<file path="src/rtl/sha1_padder.sv">
// sha1_padder: byte-stream front end for the sha1 core.
// Collects message bytes into a 512-bit block, appends 0x80, zero fill and
// the 64-bit big-endian bit length, and presents each block over a
// valid/ready handshake. Byte 0 of a block sits at block_out[511:504].
// Optional feature macro: SHA1_PADDER_BLKCNT_EN adds a saturating
// emitted-block counter on block_count.
module sha1_padder (
   input  logic         clk,
   input  logic         reset,
   input  logic [7:0]   in_data,
   input  logic         in_valid,
   input  logic         in_last,
   output logic         in_ready,
   output logic [511:0] block_out,
   output logic         block_valid,
   output logic         block_last,
   input  logic         block_ready
`ifdef SHA1_PADDER_BLKCNT_EN
   ,
   output logic [15:0]  block_count
`endif
);

   typedef enum logic [1:0] {S_FILL, S_PAD, S_EMIT, S_LENBLK} state_t;

   state_t         state_q;
   logic [511:0]   buf_q;
   logic [6:0]     pos_q;
   logic [63:0]    len_q;
   logic           pad_pend_q;
   logic           valid_q;
   logic           last_q;

   logic [511:0]   fill_buf_d;
   logic [511:0]   pad_buf_d;

   // Buffer images: current byte written at pos, and the 0x80/zero/length
   // padding applied from pos onward.
   always_comb begin
      fill_buf_d = buf_q;
      pad_buf_d  = buf_q;
      for (int b = 0; b < 64; b++) begin
         if (pos_q == 7'(b)) begin
            fill_buf_d[511-8*b -: 8] = in_data;
            pad_buf_d[511-8*b -: 8]  = 8'h80;
         end else if (pos_q < 7'(b)) begin
            pad_buf_d[511-8*b -: 8]  = 8'h00;
         end
      end
      // Length fits behind the 0x80 only if the marker lands at byte 55 or lower.
      if (pos_q <= 7'd55) pad_buf_d[63:0] = len_q;
   end

   // Main FSM: fill, pad, emit and length-only block generation.
   always_ff @(posedge clk) begin
      if (!reset) begin
         state_q    <= S_FILL;
         buf_q      <= '0;
         pos_q      <= '0;
         len_q      <= '0;
         pad_pend_q <= 1'b0;
         valid_q    <= 1'b0;
         last_q     <= 1'b0;
      end else begin
         case (state_q)
            S_FILL: begin
               if (in_valid) begin
                  buf_q <= fill_buf_d;
                  pos_q <= pos_q + 7'd1;
                  len_q <= len_q + 64'd8;
                  if (pos_q == 7'd63) begin
                     // Block full: emit it now; a final byte here still owes padding.
                     state_q    <= S_EMIT;
                     valid_q    <= 1'b1;
                     last_q     <= 1'b0;
                     pad_pend_q <= in_last;
                  end else if (in_last) begin
                     state_q <= S_PAD;
                  end
               end
            end
            S_PAD: begin
               buf_q   <= pad_buf_d;
               valid_q <= 1'b1;
               state_q <= S_EMIT;
               if (pos_q <= 7'd55) begin
                  last_q <= 1'b1;
               end else begin
                  last_q     <= 1'b0;
                  pad_pend_q <= 1'b1;
               end
            end
            S_EMIT: begin
               if (block_ready) begin
                  valid_q <= 1'b0;
                  buf_q   <= '0;
                  if (last_q) begin
                     last_q  <= 1'b0;
                     pos_q   <= '0;
                     len_q   <= '0;
                     state_q <= S_FILL;
                  end else if (pad_pend_q) begin
                     pad_pend_q <= 1'b0;
                     // pos==64 means the data ended exactly on a block boundary,
                     // so the next block starts with the 0x80 marker.
                     if (pos_q == 7'd64) begin
                        pos_q   <= '0;
                        state_q <= S_PAD;
                     end else begin
                        state_q <= S_LENBLK;
                     end
                  end else begin
                     pos_q   <= '0;
                     state_q <= S_FILL;
                  end
               end
            end
            S_LENBLK: begin
               buf_q   <= {448'h0, len_q};
               last_q  <= 1'b1;
               valid_q <= 1'b1;
               state_q <= S_EMIT;
            end
            default: state_q <= S_FILL;
         endcase
      end
   end

   assign in_ready    = reset & (state_q == S_FILL);
   assign block_out   = buf_q;
   assign block_valid = valid_q;
   assign block_last  = last_q;

`ifdef SHA1_PADDER_BLKCNT_EN
   logic [15:0] cnt_q;

   // Saturating count of accepted blocks; only reset clears it.
   always_ff @(posedge clk) begin
      if (!reset) begin
         cnt_q <= '0;
      end else if (valid_q && block_ready && (cnt_q != 16'hFFFF)) begin
         cnt_q <= cnt_q + 16'd1;
      end
   end

   assign block_count = cnt_q;
`endif

endmodule
</file>
<file path="config.mk">
export PLATFORM = ihp-sg13g2
export DESIGN_NAME = sha1_padder
export DESIGN_NICKNAME = d
export VERILOG_FILES = /design/src/rtl/sha1_padder.sv
export SDC_FILE = /design/constraint.sdc
export NUM_CORES = 1
export LEC_CHECK = 0
export BUFFER_PORTS_ARGS = -buffer_cell sg13g2_buf_4
export CORE_AREA = 18 18 331 334
export DETAILED_ROUTE_END_ITERATION = 10
export DIE_AREA = 0 0 349 352
export GPL_TIMING_DRIVEN = 1
export PLACE_DENSITY = 0.92
export SLEW_MARGIN = 40
export SYNTH_ARGS = -nofsm -noshare
export SYNTH_HDL_FRONTEND = slang
export SYNTH_SLANG_ARGS = --single-unit
</file>
<file path="constraint.sdc">
create_clock -name clk -period 1.62 [get_ports clk]
set_clock_uncertainty 0.1 [all_clocks]
set_input_delay 0.162 -clock clk [delete_from_list [all_inputs] [get_ports clk]]
set_output_delay 0.162 -clock clk [all_outputs]
set_load 0.01 [all_outputs]
</file>
# == Yosys cells after proc, flatten, opt, wreduce, memory -nomap -nowiden ==
# Index checks and enable logic that the tools add are counted.
# word_totals
reg_bits,588
in_bits,13
out_inout_bits,515
wordCells,640
# op_classes
addsub,2
n_lt_le_gt_ge,64
eq_ne,202
n_mux,227
n_bitwise,1
reduce_logical,74
# ops
cell,n
512-bit one-hot mux with 4 select lines,1
8-bit two-way mux,191
512-bit two-way mux,2
4-bit AND reduction,66
64-bit two-way mux,4
"7-bit by 6-bit == test with 1-bit output, second input constant",32
"7-bit by 6-bit less-than comparator with 1-bit output, second input constant",32
"3-bit inequality test, second input constant",56
"2-bit inequality test, second input constant",70
64-bit one-hot mux with 2 select lines,1
"7-bit by 5-bit == test with 1-bit output, second input constant",16
"7-bit by 5-bit less-than comparator with 1-bit output, second input constant",16
"64-bit by 4-bit adder with 64-bit output, second input constant",1
"7-bit by 4-bit == test with 1-bit output, second input constant",8
"7-bit by 4-bit less-than comparator with 1-bit output, second input constant",8
"4-bit inequality test, second input constant",9
7-bit two-way mux,5
"7-bit by 3-bit == test with 1-bit output, second input constant",4
"7-bit by 3-bit less-than comparator with 1-bit output, second input constant",4
"7-bit by 2-bit == test with 1-bit output, second input constant",2
"7-bit by 2-bit less-than comparator with 1-bit output, second input constant",2
2-bit two-way mux,7
7-bit one-hot mux with 2 select lines,1
1-bit two-way mux,11
other kinds (18),21

# == Longest topological paths before layout ==
# Gate-level depths: netlist of the first run.
# logic_depth
word_depth,6
mapped_depth,11
depth_no_buf,5

# == Worst setup path before layout of the first run ==
# OpenSTA, ideal clock, no wires.
# synth_timing
path_type,flip-flop to flip-flop
startpoint,register len_q[4]
endpoint,register len_q[53]
setup_ns,0.122
arrival_time_ns,1.260
required_ns,1.398
setup_slack_ns,0.139
path_stages_with_launch,9
path_buffers,3
synth_period_minus_slack_ns,1.481
path_cell_list,dfrbpq_1 -> buf_16 -> nand4_1 -> buf_4 -> nor4_2 -> nand4_1 -> buf_4 -> nor3_2 -> mux2_1
# synth_between
elab_chain_len,3
# synth_rtl
element,line_no,source
"start, declared",29,logic [63:0] len_q;
"start signal, assigned",70,len_q <= len_q + 64'd8;
64-bit by 4-bit adder with 64-bit output,70,
64-bit two-way mux,67,if (in_valid) begin
64-bit one-hot mux with 2 select lines,65,case (state_q)
# No other way between the ends. The select of a mux whose other input is x is not followed.
# A chain may end at the register's enable or synchronous reset.

# == Final worst setup path of the first run ==
# layout_timing
startpoint,register pos_q[3]
endpoint,register buf_q[293] (netlist: block_out[293])
# layout_between
elab_chain_len,3
word_cells_on_any_way,7
classes_between,1 x order compare; 3 x eq/ne; 2 x mux; 1 x reduce/logical
# layout_rtl
element,line_no,source
"start, declared",28,logic [6:0] pos_q;
"start signal, assigned",69,pos_q <= pos_q + 7'd1;
7-bit by 5-bit less-than comparator with 1-bit output / 7-bit by 5-bit == test with 1-bit output (equally long branches),"46, 43",
3-bit inequality test (no source line) (tied with other cells),--,
4-bit AND reduction (no source line) / 512-bit one-hot mux with 4 select lines (equally long branches),--,
"end signal, assigned",68,buf_q <= fill_buf_d;
"end signal, assigned",83,buf_q <= pad_buf_d;
"end signal, assigned",119,"buf_q <= {448'h0, len_q};"
"end, declared",27,logic [511:0] buf_q;
# Several ways; a longest one is shown, not always the timed one.

==> results of run 1 <==
-- per-stage QoR --
step           utilization (%)  cells  setup WS (ns)  TNS, ns
6_report                  76.9   4757         -0.140    -1.63
5_1_grt                   76.9   4757         -0.129    -3.14
4_1_cts                   75.8   4688        0.00429        0
3_5_place_dp              70.8   4563         -0.288   -19.22
3_3_place_gp              70.8   4559         -0.155    -2.19
2_1_floorplan                -   3842          0.139        0
-- cell families (layout without fill, tap and decap cells) --
family | count (synthesis) | count (layout) | synth area share, %
xor gates and xnor gates | 24 | 24 | 0.630
DFF | 585 | 585 | 51.8
buffers and inverters | 494 | 1409 | 8.50
AOI/OAI and AO/OA | 711 | 711 | 12.3
muxes | 186 | 186 | 6.10
other | 1 | 585 | 0.0131
and+or+nand+nor | 1257 | 1257 | 20.6
-- Yosys cell counts, drive strengths merged --
cell,number
nand2b,114
nor3,92
or2,37
nand3,112
inv,38
dfrbpq,585
a22oi,31
and2,247
xor2,14
mux2,186
o21ai,251
tiehi,1
a21oi,360
xnor2,10
nand2,285
or4,10
or3,47
and4,14
nand3b,15
buf,456
a221oi,29
and3,43
nor4,17
nor2b,30
nand4,57
a21o,40
nor2,137
-- layout make-up --
cell class | count | area share [%]
tie cells | 585 | 5.63
clock inverters | 1 | 0.00722
flip-flops and latches | 585 | 38.0
clock buffers | 98 | 5.89
repair buffers | 1272 | 20.7
inverters | 38 | 0.286
multi-input cells | 2178 | 29.5
-- power by group --
part,switching [mW],internal [mW]
Clock,4.75,8.79
Combinational,3.65,2.89
Sequential,0.478,20.8
Total,8.87,32.5
-- worst paths after layout --
check,startpoint,end,cells after the start,slack (ns)
worst min register to register,block_out[457],block_out[457],2,0.19
worst min-delay path,in_last,pad_pend_q,4,0.06
worst max-delay path,pos_q[3],block_out[293],11,-0.14
worst max register to register,pos_q[3],block_out[293],11,-0.14
-- flip-flops by register name (all words and copies together), names as in the netlist --
signal / count
block_last: 1
block_out: 512
block_valid: 1
len_q: 61
pad_pend_q: 1
pos_q: 7
state_q: 2
-- worst reg2reg max path, stage delays in order, from the launching register on --
cell and delay, ns:
dfrbpq_2 0.21, buf_4 0.13, and2_2 0.13, buf_2 0.09
buf_8 0.07, buf_2 0.08, nand2_1 0.12, nor3_1 0.19
buf_4 0.17, buf_1 0.10, o21ai_1 0.09, a21oi_1 0.14
-- layer usage --
layer	wire length [µm]	track usage, %	vias to the layer above
Metal1	-	-	13892
Metal2	82100	44.5	15095
Metal3	78700	28.5	3006
Metal5	1600	0.0776	-
Metal4	23300	2.63	231
-- what timing repair did --
action / 4_1_cts / 5_1_grt
resized for setup: 40 / 128
endpoints found under the hold margin: 13 / 0
pin swaps: 8 / 55
setup buffers: 19 / 69
endpoints found under the setup margin: 296 / 354
hold buffers: 8 / 0
==> results.toml, run 1 <==
[run_status]
status = "complete, but fails checks"
violations = "max-fanout violations, negative setup slack"

[sta]
whs_ns = 0.0603
worst_slack_ns = -0.140
slew_viol_final = 0
rsz0062_at_grt = "true"
finalCritPeriodShare_pct = 109
min_period_ns = 1.76
drv_fanout = 1
hold_viol_final = 0
timing.fmax_ghz = 0.568
tightestPinTransition_ns = 0.439
slew_headroom_pct = 82.5
finalSetupViolCount = 53

[floorplan]
core-area_um2 = 98000
start_util_pct = 56.4
dieArea_um2 = 123000
die_h_um = 352
tap_cells = 0
row_count = 83
pin_count = 528
fp.dieW_um = 349

[worst_setup_path]
crit_fanout = 7
critPathMaxStageDelay_ns = 0.21
crit_chain = "buf_4 > and2_2 > buf_2 > buf_8 > buf_2 > nand2_1 > nor3_1 > buf_4 > buf_1 > o21ai_1 > a21oi_1"
crit_type = "register to register"
start_kind = "register"
critPathBufInv = 6
crit_family = "buffers and inverters"
worst_ep_required_time_ns = 1.73
crit_arrival_ns = 1.87
slowest_stage = "dfrbpq_2"
crit_path_end_kind = "register"

[clocking]
htree_levels = 4
cts_buffers = 91
root_buffer = "buf_16"
path_clk_slew_ns = 0.03
clock_sinks = 585
clk_latency_ns = 0.35
cts_tree = "built"
cts.path.max_buffers = 3

[placed_design]
io_buffers = 527
place_area_um2 = 69400
hpwl_mm = 131
gp_congestion = 0.634

[synthesis]
syn_area_um2 = 55300
synth_area_leader_cell = "dfrbpq_1"
yosys-top-cells-area = "dfrbpq_1, mux2_1, a21oi_1"
synth.distinct_cells = 41
yosysWarnings = 1
ys_ff_latch = 585
synth-seq-area-share_pct = 51.8
syn-instance-count = 3258
avgSynthCellArea_um2 = 17.0
synth_top_area_share_pct = 51.8

[drt]
via_per_inst = 6.77
dr.pass1.iters = 5
ant_nets = 0
num_vias = 32224
post-route-drc-count = 0
drt_iter0_markers = 3885
wirelength_mm = 186
wl_per_cell_um = 39.0

[global_routing]
grt_use_total_pct = 18.4
antenna_found_initial = 0
grt_start_max_net_pins = 17
gr-total-overflow = 0
grt_pass1_wl_mm = 254
grt_pass1_vias = 29506

[layout]
register_area_um2 = 28700
area_delta_synth_final_pct = 36.4
n_antenna_cell = 0
design_area_um2 = 75400
final_cell_mix = "buf_4, tiehi, dfrbpq_1"
fin_nets = 4764
drive_gt1_share_pct = 22.2
multi_input_area_um2 = 22300
fill_cells = 3430
layout_commonest_cell = "buf_4"

[flow_run]
drv_cap = 0

[power]
p_leak_nw = 2170
ir_drop_uv = 18500
power.density_nw_per_um2 = 549
p_total_mw = 41.4

[min_path]
hold_path.class = "input pin to register"
(Power assumes the default switching activity.)
==> run 2: changes to the inputs <==
--- a/config.mk
+++ b/config.mk
@@ -7,6 +7,7 @@
 export LEC_CHECK = 0
 export BUFFER_PORTS_ARGS = -buffer_cell sg13g2_buf_4
 export CORE_AREA = 18 18 331 334
+export CTS_CLUSTER_DIAMETER = 150
 export DETAILED_ROUTE_END_ITERATION = 10
 export DIE_AREA = 0 0 349 352
 export GPL_TIMING_DRIVEN = 1
==> constraint.sdc (replaced) <==
create_clock -name clk -period 1.7 [get_ports clk]
set_clock_uncertainty 0.1 [all_clocks]
set_input_delay 0.17 -clock clk [delete_from_list [all_inputs] [get_ports clk]]
set_output_delay 0.17 -clock clk [all_outputs]
set_load 0.01 [all_outputs]
==> run 2 against run 1 <==
Against the previous run: the run still ends with max-fanout violations, negative setup slack unresolved; first-iteration DRC count fell by 6.2%; core utilization fell by 1.8 points; flip-flop and latch count stayed put; register-to-register slack gained 0.14 ns; largest power group unchanged.
==> results.toml, run 2 (synthesis gave the netlist of run 1 again) <==
[min_path]
min_from = "in_last"
hold_path_depth = 4
hold_path.class = "input pin to register"
holdPathEnd = "pad_pend_q"

[global_routing]
grt_use_metal2_pct = 42.5
grt_start_max_net_pins = 17
grt_pass1_wl_mm = 245
grt_use_total_pct = 17.8
grtUsagemetal4_pct = 2.43
antenna_found_initial = 0
grt_pass1_vias = 28525
gr-total-overflow = 0
top_usage_layer = "Metal2"
grt.metal3_usage_pct = 28.1

[worst_setup_path]
reg2reg_depth = 8
worstSetupPathDepth = 8
start_kind = "register"
critPathBufInv = 3
crit_chain = "buf_8 > a21oi_2 > and2_2 > buf_8 > buf_2 > a221oi_1 > or2_2 > o21ai_1"
crit_arrival_ns = 1.78
slowest_stage = "or2_2"
worst_ep_required_time_ns = 1.78
startpoint = "state_q[1]"
critPathMaxStageDelay_ns = 0.25
crit_fanout = 8
crit_family = "compound AO/OA/AOI/OAI gates"
cpMostUsedCell = "buf_8"
crit_path_end_kind = "register"
regToRegStartpoint = "state_q[1]"
crit_type = "register to register"
reg2reg_to = "block_out[211]"
rrSetupSlack_ns = -0.005

[sta]
slew_headroom_pct = 85.8
worst_slack_ns = -0.00517
finalCritPeriodShare_pct = 100
drv_fanout = 1
finalSetupViolCount = 2
hold_viol_final = 0
timing.fmax_ghz = 0.586
tightestPinTransition_ns = 0.357
slew_viol_final = 0
min_period_ns = 1.71

[layout]
largest_reg_flops = 512
fill_cells = 3559
design_area_um2 = 73600
final_cell_mix = "tiehi, dfrbpq_1, buf_4"
fin_nets = 4656
n_antenna_cell = 0
drive_gt1_share_pct = 20.1
post-route-util_pct = 75.1
layout_commonest_cell = "tiehi"
area_delta_synth_final_pct = 33.1

[floorplan]
row_count = 83
dieArea_um2 = 123000
pin_count = 528
die_h_um = 352
tap_cells = 0
start_util_pct = 56.4
core-area_um2 = 98000
fp.dieW_um = 349

[clocking]
root_buffer = "buf_16"
clk_latency_ns = 0.34
cts_tree = "built"
path_clk_slew_ns = 0.03
clock_sinks = 585
cts.path.max_buffers = 3
cts_buffers = 91
htree_levels = 4

[drt]
ant_nets = 0
wl_per_cell_um = 37.5
wirelength_mm = 174
dr.pass1.iters = 5
num_vias = 30811
metal4_length_mm = 18.6
wl_metal2_mm = 77.8
dr_wl_metal3_mm = 77.1
drt_iter0_markers = 3645
post-route-drc-count = 0
via_per_inst = 6.63

[run_status]
violations = "max-fanout violations, negative setup slack"
status = "complete, but fails checks"

[placed_design]
io_buffers = 527
gp_congestion = 0.641
hpwl_mm = 128
place_area_um2 = 68400

[power]
p_total_mw = 38.9
ir_drop_uv = 22100
p_leak_nw = 2240
power.density_nw_per_um2 = 528

[flow_run]
drv_cap = 0
run 2: cell count changes in the layout (fill, tap and decap cells not counted), moves of 5 or more:
cell and delta:
dfrbpq_2 -6, buf_4 -26, buf_2 -18, a21oi_2 -6
nor3_1 +6, nor2_1 +5, buf_8 -39, a21oi_1 +6
nor3_2 -6, buf_1 -26, dfrbpq_1 +6, nor2_2 -5
run 2: worst max path at each step:
stage	end	slack, ns
finish	block_out[211]	-0.005
global route	len_q[51]	-0.04
CTS	block_out[396]	-0.01
detailed placement	block_out[458]	-0.07
global placement	block_out[437]	-0.07
floorplan	len_q[53]	0.22
run 2: cell type report:
| type | instances | area, µm² | share of cell area [%] |
|---|---|---|---|
| multi-input cells | 2178 | 22100 | 30.0 |
| inverters | 38 | 214 | 0.291 |
| flip-flops and latches | 585 | 28700 | 38.9 |
| repair buffers | 1164 | 13900 | 18.9 |
| clock inverters | 1 | 5.44 | 0.00739 |
| clock buffers | 98 | 4450 | 6.04 |
| tie cells | 585 | 4250 | 5.77 |
run 2: power breakdown:
part           internal, mW  total [mW]  switching, mW
registers              19.8        20.3          0.452
logic                  2.50        5.79           3.29
clock network          8.37        12.8           4.43
total                  30.7        38.9           8.17
run 2: repair_timing:
action | CTS | global route
endpoints found under the setup margin | 37 | 302
setup buffers | 5 | 37
pin swaps | 7 | 22
endpoints found under the hold margin | 14 | 0
resized for setup | 10 | 71
hold buffers | 9 | 0
run 2: worst min-delay path: stages:
cell and delay [ns]:
buf_4 0.06, o21ai_1 0.10, or3_1 0.08, a21oi_1 0.06
run 2: through the flow:
step,setup slack [ns],instances,TNS (ns),hold slack (ns)
floorplan,0.219,3842,0,0.166
CTS,-0.0143,4612,-0.0143,0.0203
detailed placement,-0.0719,4499,-0.753,0.182
finish,-0.00517,4649,-0.00812,0.0708
global route,-0.0443,4649,-0.335,0.0392
global placement,-0.0697,4498,-0.348,0.177
run 2: metal layers:
layer   up-vias  part of all wire [%]
Metal1    13676                     -
Metal2    14529                    45
Metal3     2468                    44
Metal4      138                    11
Metal5        -                  0.54
